## src/rtl/param_tick_counter.sv

```systemverilog
// Prescaled up/down counter over 0..MAX, stepping once every DIV clk cycles while enabled.
// Latency: count/tick/tc registered, one cycle after the sampling edge; first step on the DIV-th edge.
// Backpressure: none; en=0 freezes prescaler and count, clear/load preempt a coinciding step.
//
// Ports:
//   clk       system clock, all state on rising edge
//   reset     asynchronous active-low reset
//   en        run enable (freezes prescaler and count when low)
//   up        direction, 1 = up, 0 = down
//   load      synchronous load of load_val (clamped to MAX)
//   load_val  value to load
//   clear     synchronous clear to 0 (wins over load)
//   sat_mode  1 = saturate at limits, 0 = wrap (only honoured with PCNT_SAT_EN)
//   count     current count
//   tick      one-cycle pulse on each count step
//   tc        one-cycle pulse when a step starts at the terminal value
//
// Build option: define PCNT_SAT_EN to enable saturation; otherwise the counter always wraps.
module param_tick_counter #(
    parameter int WIDTH = 4,
    parameter int MAX   = 15,
    parameter int DIV   = 50_000_000,
    parameter int INIT  = 0
) (
    input  logic             clk,
    input  logic             reset,
    input  logic             en,
    input  logic             up,
    input  logic             load,
    input  logic [WIDTH-1:0] load_val,
    input  logic             clear,
    input  logic             sat_mode,
    output logic [WIDTH-1:0] count,
    output logic             tick,
    output logic             tc
);

    // With DIV=1 the one-bit prescaler sits at 0, which is also DIV-1,
    // so every enabled cycle is a step without a special case.
    localparam int DIV_W = (DIV > 1) ? $clog2(DIV) : 1;

    localparam logic [DIV_W-1:0] DIV_LAST = DIV_W'(DIV - 1);
    localparam logic [WIDTH-1:0] MAX_V    = WIDTH'(MAX);
    localparam logic [WIDTH-1:0] INIT_V   = WIDTH'(INIT);

    logic [DIV_W-1:0] div_cnt;
    logic             div_last;
    logic             step;
    logic             sat;
    logic             at_term;
    logic [WIDTH-1:0] load_clamped;
    logic [WIDTH-1:0] count_nxt;

`ifdef PCNT_SAT_EN
    assign sat = sat_mode;
`else
    logic unused_sat_mode;
    assign unused_sat_mode = sat_mode;
    assign sat             = 1'b0;
`endif

    assign div_last     = (div_cnt == DIV_LAST);
    assign step         = en && div_last && !clear && !load;
    assign load_clamped = (load_val > MAX_V) ? MAX_V : load_val;

    // Terminal value follows the direction sampled on the step edge.
    assign at_term = up ? (count == MAX_V) : (count == '0);

    always_comb begin
        count_nxt = count;
        if (at_term) begin
            if (!sat) begin
                count_nxt = up ? '0 : MAX_V;
            end
        end else begin
            count_nxt = up ? (count + 1'b1) : (count - 1'b1);
        end
    end

    always_ff @(posedge clk or negedge reset) begin
        if (!reset) begin
            count   <= INIT_V;
            div_cnt <= '0;
            tick    <= 1'b0;
            tc      <= 1'b0;
        end else begin
            tick <= step;
            tc   <= step && at_term;
            if (clear) begin
                count   <= '0;
                div_cnt <= '0;
            end else if (load) begin
                count   <= load_clamped;
                div_cnt <= '0;
            end else begin
                if (en) begin
                    div_cnt <= div_last ? '0 : (div_cnt + 1'b1);
                end
                if (step) begin
                    count <= count_nxt;
                end
            end
        end
    end

endmodule
```

## config.mk

```make
export PLATFORM = ihp-sg13g2
export DESIGN_NAME = param_tick_counter
export DESIGN_NICKNAME = d
export VERILOG_FILES = /design/src/rtl/param_tick_counter.sv
export SDC_FILE = /design/constraint.sdc
export NUM_CORES = 1
export LEC_CHECK = 0
export BUFFER_PORTS_ARGS = -buffer_cell sg13g2_buf_2
export CAP_MARGIN = 30
export CORE_UTILIZATION = 50
export DETAILED_ROUTE_END_ITERATION = 8
export GPL_TIMING_DRIVEN = 0
export PLACE_DENSITY = 0.81
export REMOVE_ABC_BUFFERS = 1
export SLEW_MARGIN = 5
export SYNTH_ARGS = -nofsm -noshare
export SYNTH_HDL_FRONTEND = slang
export SYNTH_SLANG_ARGS = --single-unit
```

## constraint.sdc

```tcl
create_clock -name clk -period 1.31 [get_ports clk]
set_input_delay 0.0655 -clock clk [delete_from_list [all_inputs] [get_ports clk]]
set_output_delay 0.0655 -clock clk [all_outputs]
set_load 0.01 [all_outputs]
```

[After elaboration in Yosys (flattened, before gate mapping)]
Cells that the tools add are included.
Word-level totals
  bits in registers: 32
  bits in latches: 0
  RAM bits: 0
  ROM bits: 0
  bits of input ports: 11
  memories: 0
Operators by class
  add/subtract/negate cells: 3
  multiply operators: 0
  divide/modulo/power cells: 0
  $lt $le $gt $ge: 0
  eq/ne operators: 2
  shift operators: 0
  muxes and demuxes: 11
  bitwise operators: 0
  reductions and logical operators: 9
Operators with widths (count)
  $mux W26: 4
  $add A26 B1 Y26 const B: 1
  $eq A26 B26 Y1 const B: 1
  $mux W4: 6
  $reduce_bool A3 Y1: 2
  $add A4 B1 Y4 const B: 1
  $eq A4 B4 Y1 const B: 1
  $logic_and A1 B1 Y1: 4
  $logic_not A4 Y1: 1
  $sub A4 B1 Y4 const B: 1
  $logic_not A1 Y1: 2
  $mux W1: 1

[Depth between registers and ports, before layout]
Gate-level depths: netlist (run 1).
  depth after elaboration: 7
  depth in mapped cells: 6

[Least setup slack after synthesis (run 1)]
OpenSTA, ideal clock, no wires.
  path type: reg2reg
  from: register div_cnt[1]
  to: register div_cnt[21]
  setup time: 0.125 ns
  data arrival time: 1.098 ns
  setup slack: 0.087 ns
  stages on the path, launching flop included: 6
  path buffers: 0
  period minus slack after synthesis: 1.223 ns
  cell sequence: dfrbpq_1 nand4_1 nor4_2 nand4_1 xor2_1 nor2_1
Between the ends
  word-level cells in the longest chain between the ends: 5
RTL lines
  start: declaration: line 46  | logic [DIV_W-1:0] div_cnt;
  start signal: assignment: line 97  | div_cnt <= div_last ? '0 : (div_cnt + 1'b1);
  $add A26 B1 Y26 or $eq A26 B26 Y1 (tied branches): line 97, 62
  $mux W26 *: line 97
  $mux W26 *: line 96  | if (en) begin
  $mux W26 *: line 92  | end else if (load) begin
  $mux W26 *: line 89  | if (clear) begin
Every way passes the cells marked *; elsewhere a longest branch is shown, timed or not. The select of a mux whose other input is x is not followed.
A chain may end at the register's enable or synchronous reset.

[Final worst setup path (run 1)]
  from: register div_cnt[10]
  to: register div_cnt[21]
The elaborated chain is that of the path after synthesis.

==> flow_summary_export.csv, run 1 <==
group,metric,value,unit
run_status,status,"finished, final reports clean",
floorplan,core-area,0.00599,sq mm
layout,antenna_cells,0,
setup_path,timing.rr.end,"div_cnt[21]",
sta,fin_setup_tns,0,ns
sta,finalSetupViolCount,0,
detailed_routing,ant_nets,0,
setup_path,max_stage_delay,0.24,ns
cts,clk_pin_slew_worst_paths,0.04,ns
grt,grt_overflow_total,0,
synth,netlist_instances,192,
sta,layout_setup_ws,0.0689,ns
synth,syn_area,0.00317,sq mm
power_and_ir_drop,total_power,1.90,mW
setup_path,worst_setup_path_end_kind,"flop",
run,max-cap-violations,0,
placement,globalplace.congestion,0.499,
floorplan,num_io_pins,17,
hold_path,hold_depth,2,
detailed_routing,wl_metal4,80,um
cts,root_buffer,"buf_4",
floorplan,tap_cells,0,
detailed_routing,metal2_length,2.88,mm
sta,final_hold_viol_count,0,
synth,ys_ff_latch,32,
floorplan,die_w,115,um
synth,syn_area_per_cell,16.5,sq um
detailed_routing,drcViolationCount,0,
cts,insertion_delay,0.22,ns
synth,ys_warn_count,1,
detailed_routing,drt_wl_total,5.31,mm
hold_path,holdPathEnd,"count[0]",
layout,layout-drive-gt1-share,18.6,%
sta,drv_fanout,0,
sta,slew_headroom,88.1,%
layout,final_area,0.00364,sq mm
detailed_routing,drt_iter0_drc,75,
setup_path,r2r_cells,7,
floorplan,die_area,0.0131,sq mm
grt,grt_pass1_wl,8.73,mm
grt,gr-usage-all-layers,6.07,%
setup_path,cp_max_fo,7,
hold_path,min_from,"clear",
setup_path,worst_path_max_delay_cell,"dfrbpq_1",
placement,hpwl,3.88,mm
cts,hold_buffers,0,
setup_path,cp-startpoint,"div_cnt[10]",
cts,cts_tree,"done",
placement,placed_cell_area,0.00335,sq mm
setup_path,crit_chain,"nand4_1 -> buf_2 -> nor4_2 -> buf_2 -> nand4_1 -> xor2_1 -> nor2_1",
setup_path,path_class,"reg2reg",
cts,cts_buffer_depth,2,
layout,syn_to_final_growth,15.1,%
detailed_routing,num_vias,1476,
grt,grt_start_max_net_pins,9,
setup_path,critPathLaunchType,"flop",
detailed_routing,wl_metal3,2.35,mm
detailed_routing,post_drt_wl_per_cell,22.5,um
floorplan,start_util,52.9,%
layout,layout_common_cells,"29 x nor2_1, 24 x dfrbpq_1, 20 x nand3_1",
hold_path,hp-class,"in2reg",
power_and_ir_drop,p_leak,162,nW
floorplan,num_rows,20,
sta,skew,0.00284,ns
synth,yosysUniqueCellTypes,24,
grt,grt_pass1_vias,1545,
sta,fmax,806,MHz
sta,finalCritPeriodShare,94.7,%
sta,worst_slew_pin_slew,0.299,ns
cts,h-tree-depth,3,
layout,final_nets,249,
sta,period_needed,1.24,ns
detailed_routing,routed_via_density,6.25,
setup_path,cp.arrival,1.33,ns
layout,layout_commonest_cell,"nor2_1",
placement,io_buffers,15,
placement,pre_cts_slack,-0.333,ns
sta,final_max_slew_viol_count,0,
detailed_routing,first_pass_iters,4,
setup_path,r2r_setup_slack,0.07,ns
cts,clock_sinks,32,
cts,numCtsBuffers,9,
setup_path,crit_required,1.40,ns
synth,ys_seq_area_share,49.5,%
grt,antenna_found_initial,0,
power_and_ir_drop,irDropWorstVdd,4.18,mV
power_and_ir_drop,p_per_area,522,mW/mm^2
layout,nFillCells,315,
setup_path,r2r_start,"div_cnt[10]",
floorplan,die_y,115,um
==> kinds of logic (layout without fill, tap and decap cells) <==
group	after synthesis	in the layout	share of synthesized area, %
compound gates	9	9	2.69
xor+xnor	22	22	10.1
buf+inv	8	52	1.55
flops	32	32	49.5
mux	2	2	1.15
simple gates	119	119	35.0
==> worst max-delay path: cells and delay by family (launching register included) <==
kind,cells,cell delay (ns)
xor gates and xnor gates,1,0.13
buffers and inverters,2,0.27
DFF,1,0.24
and+or+nand+nor,4,0.48
==> final cells by class <==
class	count	area, sq um	share of cell area (%)
clock buffers	9	131	3.59
inverters	5	27.2	0.747
multi-input cells	152	1580	43.3
flip-flops and latches	32	1580	43.4
repair buffers	38	325	8.91
==> what timing repair did <==
| action | 4_1_cts | 5_1_grt |
|---|---|---|
| endpoints found under the hold margin | 0 | 0 |
| endpoints found under the setup margin | 14 | 15 |
| setup buffers | 6 | 8 |
| pin swaps | 4 | 6 |
| resized for setup | 1 | 12 |
==> synth_stat cells <==
cell / n / area, sq um
a21oi_1: 5 / 45.4
a22oi_1: 2 / 21.7
and2_1: 2 / 18.1
and3_1: 3 / 38.1
and4_1: 4 / 58.1
buf_1: 3 / 21.8
dfrbpq_1: 32 / 1570
inv_1: 5 / 27.2
mux2_1: 2 / 36.3
nand2_1: 13 / 94.3
nand2b_1: 6 / 54.4
nand3_1: 20 / 181
nand4_1: 15 / 163
nor2_1: 30 / 218
nor2b_1: 2 / 18.1
nor3_1: 8 / 72.6
nor4_1: 8 / 87.1
nor4_2: 1 / 21.8
o21ai_1: 2 / 18.1
or2_1: 3 / 27.2
or3_1: 1 / 12.7
or4_1: 3 / 43.5
xnor2_1: 6 / 87.1
xor2_1: 16 / 232
==> routing by layer <==
| metal | up-vias | GRT usage (%) | share of wire, % |
|---|---|---|---|
| Metal1 | 806 | - | - |
| Metal2 | 652 | 14.7 | 54 |
| Metal3 | 18 | 10.1 | 44 |
| Metal5 | - | 0 | 0 |
| Metal4 | 0 | 0 | 1.5 |
==> stage by stage <==
step / hold slack [ns] / utilization [%] / cells
after global routing: 0.0151 / 60.8 / 236
after global placement: 0.246 / 54.8 / 204
after detailed placement: 0.248 / 55.9 / 213
after floorplan: 0.124 / - / 189
after CTS: 0.0181 / 59.2 / 228
final: 0.0318 / 60.8 / 236
==> registers in the layout, summed over array words and instances (netlist names) <==
register  flops
count         4
tc            1
div_cnt      26
tick          1
==> power breakdown <==
part / total [mW] / internal (mW) / switching (mW)
sequential: 1.34 / 1.33 / 0.0104
clock: 0.474 / 0.251 / 0.223
combinational: 0.0826 / 0.0308 / 0.0518
==> worst max path at each step <==
| stage | endpoint | slack [ns] | depth (start not counted) |
|---|---|---|---|
| 4_1_cts | count[3] | 0.02 | 6 |
| 3_5_place_dp | div_cnt[23] | -0.33 | 5 |
| 5_1_grt | div_cnt[13] | -0.02 | 8 |
| 3_3_place_gp | div_cnt[23] | -0.28 | 5 |
| 6_report | div_cnt[21] | 0.07 | 7 |
| 2_1_floorplan | div_cnt[21] | 0.09 | 5 |
(Power assumes the default switching activity.)
==> run 2: changes to the inputs <==
- CORE_UTILIZATION: 50 -> 30
- PLACE_DENSITY: 0.81 -> 0.57
==> flow_summary_export.csv, run 2 (same netlist as run 1, synthesis figures left out) <==
group,metric,value,unit
detailed_routing,wl_metal4,94,um
setup_path,worst_setup_path_end_kind,"flop",
sta,final_max_slew_viol_count,0,
detailed_routing,drt_iter0_drc,101,
sta,layout_setup_ws,0.0293,ns
hold_path,min_from,"clear",
layout,final_core_util,35.9,%
floorplan,start_util,31.5,%
cts,insertion_delay,0.22,ns
grt,gr-usage-all-layers,4.59,%
power_and_ir_drop,seqPwrFrac,70.4,%
setup_path,crit_required,1.41,ns
layout,final_nets,245,
setup_path,crit_chain,"nand4_1 -> nor3_1 -> and4_1 -> nand3_1 -> a21oi_1",
setup_path,cp_top_family,"simple AND/OR/NAND/NOR gates",
cts,numCtsBuffers,9,
setup_path,path_buf_inv,0,
setup_path,path_class,"reg2reg",
hold_path,hp-class,"in2reg",
setup_path,cp_max_fo,6,
layout,multi_input_area,0.00157,sq mm
grt,grt_overflow_total,0,
detailed_routing,wl_metal3,2.81,mm
floorplan,core-area,0.0100,sq mm
detailed_routing,routed_via_density,6.53,
grt,grt_pass1_vias,1578,
layout,finalNonFillerCells,232,
detailed_routing,num_vias,1515,
layout,layout.area.seq,0.00157,sq mm
sta,fin_hold_ws,0.0274,ns
sta,period_needed,1.28,ns
detailed_routing,drt_wl_total,5.92,mm
placement,place_inst,213,
floorplan,die_w,138,um
setup_path,worst_path_max_delay_cell,"and4_1",
power_and_ir_drop,total_power,1.91,mW
power_and_ir_drop,p_sw_share,15.4,%
grt,grt_start_max_net_pins,9,
setup_path,r2r_setup_slack,0.03,ns
cts,root_buffer,"buf_4",
setup_path,worst-path-stages,5,
layout,layout_commonest_cell,"dfrbpq_1",
layout,largest_register_ff_count,26,
floorplan,tap_cells,0,
cts,clock_sinks,32,
grt,grt_pass1_wl,9.76,mm
power_and_ir_drop,power.switching,0.294,mW
cts,clk_pin_slew_worst_paths,0.04,ns
floorplan,die_y,138,um
layout,reg_top3,"div_cnt (26), count (4)",
cts,cts_tree,"done",
placement,hpwl,4.19,mm
placement,globalplace.congestion,0.514,
power_and_ir_drop,p_leak,410,nW
setup_path,cp-startpoint,"div_cnt[12]",
cts,cts_buffer_depth,2,
layout,top_register,"div_cnt",
power_and_ir_drop,p_per_area,529,mW/mm^2
placement,pre_cts_slack,-0.417,ns
detailed_routing,metal2_length,3.01,mm
sta,fmax,781,MHz
detailed_routing,drcViolationCount,0,
placement,placed_cell_area,0.00335,sq mm
grt,antenna_found_initial,0,
floorplan,num_io_pins,17,
detailed_routing,routed.top_layer,"Metal4",
setup_path,max_stage_delay,0.26,ns
sta,skew,0.00355,ns
sta,finalCritPeriodShare,97.8,%
setup_path,r2r_start,"div_cnt[12]",
layout,syn_to_final_growth,13.9,%
sta,drv_fanout,0,
power_and_ir_drop,p_comb_share,4.4,%
cts,h-tree-depth,3,
sta,finalSetupViolCount,0,
sta,worst_slew_pin_slew,0.317,ns
run,max-cap-violations,0,
sta,final_hold_viol_count,0,
layout,nFillCells,671,
sta,slew_headroom,87.4,%
setup_path,cp.arrival,1.38,ns
placement,io_buffers,15,
setup_path,critPathLaunchType,"flop",
setup_path,r2r_cells,5,
detailed_routing,post_drt_wl_per_cell,25.5,um
sta,fin_setup_tns,0,ns
floorplan,die_area,0.0190,sq mm
layout,layout_common_cells,"32 x dfrbpq_1, 29 x nor2_1, 20 x nand3_1",
cts,hold_buffers,0,
power_and_ir_drop,irDropWorstVdd,3.17,mV
run_status,status,"finished, final reports clean",
floorplan,num_rows,26,
power_and_ir_drop,clkPwrFrac,25.1,%
power_and_ir_drop,internal-power,1.61,mW
hold_path,hold_depth,2,
detailed_routing,ant_nets,0,
layout,antenna_cells,0,
layout,layout-drive-gt1-share,14.7,%
detailed_routing,first_pass_iters,4,
layout,final_area,0.00361,sq mm
[run 2: changes by cell type in the layout (fill, tap and decap cells not counted), sizes merged]
cell | before | now
buf | 47 | 43
[run 2: power by group through the flow]
| stage | sequential [mW] | clock, mW | combinational (mW) |
|---|---|---|---|
| 5_1_grt | 1.34 | 0.530 | 0.0950 |
| 2_1_floorplan | 1.36 | 0 | 0.0317 |
| 3_5_place_dp | 1.36 | 0 | 0.0854 |
| 4_1_cts | 1.34 | 0.490 | 0.0860 |
| 3_3_place_gp | 1.36 | 0 | 0.0767 |
| 6_report | 1.34 | 0.479 | 0.0847 |
[run 2: area by class of cell]
class / count / share of cell area, %
flip-flops and latches: 32 / 43.5
repair buffers: 34 / 8.56
inverters: 5 / 0.755
multi-input cells: 152 / 43.6
clock buffers: 9 / 3.62
[run 2: worst paths after layout]
| path | to |
|---|---|
| max | tc |
| min | count[0] |
| max reg2reg | tc |
| min reg2reg | div_cnt[23] |
| max in group asynchronous | div_cnt[6] |
| min in group asynchronous | div_cnt[9] |
[run 2: per-layer routing]
| layer | global-route usage, % | vias to the layer above |
|---|---|---|
| Metal4 | 0.0731 | 0 |
| Metal2 | 11.1 | 699 |
| Metal1 | - | 797 |
| Metal5 | 0 | - |
| Metal3 | 7.63 | 19 |
[run 2: worst reg2reg max path: cells and delay by family, from the launching register on]
family / cells / stage delay (ns)
DFF: 1 / 0.24
and+or+nand+nor: 4 / 0.83
AOI/OAI and AO/OA: 1 / 0.09
[run 2: what timing repair did]
item	CTS	global route
gates resized for setup	0	4
pin swaps	2	4
endpoints found under the setup margin	14	20
endpoints found under the hold margin	0	0
setup buffers	3	7
==> run 3: changes to the inputs <==
- PLACE_DENSITY: 0.57 -> not set
- SETUP_SLACK_MARGIN: not set -> 0.15
==> flow_summary_export.csv, run 3 (same netlist as run 1, synthesis figures left out) <==
group,metric,value,unit
run_status,status,"finished, final reports clean",
layout,layout_common_cells,"52 x buf_1, 26 x nor2_1, 24 x buf_2",
layout,layout.area.seq,0.00160,sq mm
sta,skew,0.00587,ns
grt,grt_pass1_vias,1623,
grt,antenna_found_initial,0,
layout,layout_commonest_cell,"buf_1",
detailed_routing,drcViolationCount,0,
grt,grt_start_max_net_pins,9,
sta,period_needed,1.22,ns
layout,syn_to_final_growth,28.9,%
power_and_ir_drop,clkPwrFrac,24.8,%
layout,layout-drive-gt1-share,26.6,%
cts,cts_buffer_depth,2,
setup_path,cp.arrival,1.32,ns
power_and_ir_drop,p_comb_share,4.6,%
detailed_routing,wl_metal3,2.63,mm
floorplan,core-area,0.0100,sq mm
floorplan,num_io_pins,17,
setup_path,r2r_cells,7,
hold_path,hp-class,"in2reg",
sta,fmax,822,MHz
floorplan,tap_cells,0,
sta,finalSetupViolCount,0,
power_and_ir_drop,p_sw_share,15.1,%
grt,grt_pass1_wl,9.75,mm
floorplan,die_w,138,um
floorplan,die_y,138,um
setup_path,critPathLaunchType,"flop",
floorplan,num_rows,26,
sta,layout_setup_ws,0.0931,ns
cts,clk_pin_slew_worst_paths,0.04,ns
sta,drv_fanout,0,
detailed_routing,first_pass_iters,4,
setup_path,cp-startpoint,"div_cnt[12]",
layout,final_core_util,40.6,%
grt,grt_overflow_total,0,
setup_path,path_class,"reg2reg",
power_and_ir_drop,irDropWorstVdd,7.44,mV
sta,finalCritPeriodShare,92.9,%
power_and_ir_drop,power.switching,0.288,mW
setup_path,max_stage_delay,0.23,ns
layout,nFillCells,620,
setup_path,cp_max_fo,4,
cts,h-tree-depth,3,
grt,gr-usage-all-layers,4.54,%
power_and_ir_drop,seqPwrFrac,70.6,%
hold_path,min_from,"clear",
detailed_routing,wl_metal4,389,um
setup_path,r2r_start,"div_cnt[12]",
setup_path,worst_path_max_delay_cell,"and4_1",
power_and_ir_drop,internal-power,1.62,mW
floorplan,start_util,31.5,%
sta,worst_slew_pin_slew,0.340,ns
power_and_ir_drop,p_per_area,467,mW/mm^2
setup_path,worst_setup_path_end_kind,"flop",
setup_path,timing.rr.end,"tick",
cts,root_buffer,"buf_4",
layout,final_nets,291,
setup_path,r2r_setup_slack,0.09,ns
detailed_routing,metal2_length,3.45,mm
layout,multi_input_area,0.00165,sq mm
placement,hpwl,3.99,mm
setup_path,crit_chain,"nand4_1 -> buf_1 -> nor3_1 -> and4_1 -> nand3_1 -> buf_2 -> inv_1",
hold_path,holdPathEnd,"count[0]",
sta,final_max_slew_viol_count,0,
detailed_routing,num_vias,1731,
placement,io_buffers,15,
cts,numCtsBuffers,9,
sta,rsz0062_at_grt,"true",
placement,globalplace.congestion,0.493,
layout,top_register,"div_cnt",
floorplan,die_area,0.0190,sq mm
placement,pre_cts_slack,-0.338,ns
detailed_routing,ant_nets,0,
run,max-cap-violations,0,
sta,final_hold_viol_count,0,
layout,reg_top3,"div_cnt (26), count (4)",
layout,largest_register_ff_count,26,
cts,insertion_delay,0.22,ns
sta,slew_headroom,86.5,%
detailed_routing,routed_via_density,6.23,
detailed_routing,drt_wl_total,6.46,mm
layout,antenna_cells,0,
power_and_ir_drop,p_leak,391,nW
detailed_routing,post_drt_wl_per_cell,23.3,um
cts,clock_sinks,32,
cts,hold_buffers,0,
detailed_routing,drt_iter0_drc,142,
hold_path,hold_depth,2,
setup_path,crit_required,1.41,ns
cts,cts_tree,"done",
==> run 3: cell count changes in the layout (fill, tap and decap cells not counted), moves of 7 or more <==
cell and delta:
dfrbpq_2 +19, buf_1 +38, dfrbpq_1 -19, buf_2 +7
==> run 3: power groups by stage <==
stage	sequential (mW)	combinational [mW]	clock (mW)
after floorplan	1.36	0.0317	0
after global placement	1.36	0.0757	0
after detailed placement	1.36	0.0836	0
after CTS	1.35	0.0844	0.489
after global routing	1.35	0.0977	0.528
final	1.35	0.0875	0.473
==> run 3: cell type report <==
type	instances	area share, %
Clock buffer	9	3.20
Timing Repair Buffer	80	16.4
Inverter	5	0.667
Sequential cell	32	39.2
Multi-Input combinational cell	152	40.4
==> run 3: stage by stage <==
stage | instance area (sq um) | power, mW | setup TNS [ns] | cells | hold WS (ns)
floorplan | 3140 | 1.39 | 0 | 189 | 0.124
global placement | 3280 | 1.43 | -3.33 | 204 | 0.247
detailed placement | 3350 | 1.44 | -3.46 | 214 | 0.253
CTS | 3750 | 1.92 | 0 | 244 | 0.0165
global route | 4080 | 1.97 | 0 | 278 | 0.0134
finish | 4080 | 1.91 | 0 | 278 | 0.0298
==> run 3: worst max-delay path by stage <==
stage | to | slack [ns] | cells past startpoint
global placement | div_cnt[23] | -0.34 | 5
floorplan | div_cnt[21] | 0.09 | 5
finish | tick | 0.09 | 7
CTS | div_cnt[25] | 0.14 | 7
detailed placement | div_cnt[23] | -0.34 | 5
global route | div_cnt[24] | 0.007 | 8
==> run 3: per-layer routing <==
| layer | vias to the layer above | global-route usage (%) | share of wire (%) |
|---|---|---|---|
| Metal3 | 69 | 7.14 | 41 |
| Metal4 | 0 | 0 | 6.0 |
| Metal1 | 886 | - | - |
| Metal5 | - | 0 | 0 |
| Metal2 | 776 | 11.6 | 53 |
==> run 3: worst max-delay path: cells and delay by family (launching register included) <==
| kind | cells | cell delay, ns |
|---|---|---|
| buf+inv | 3 | 0.27 |
| flops | 1 | 0.20 |
| simple gates | 4 | 0.64 |
==> run 3: what timing repair did <==
item / CTS / global route
endpoints found under the hold margin: 0 / 0
pin swaps: 12 / 26
setup buffers: 21 / 34
setup endpoints to repair: 22 / 23
gates resized for setup: 20 / 22
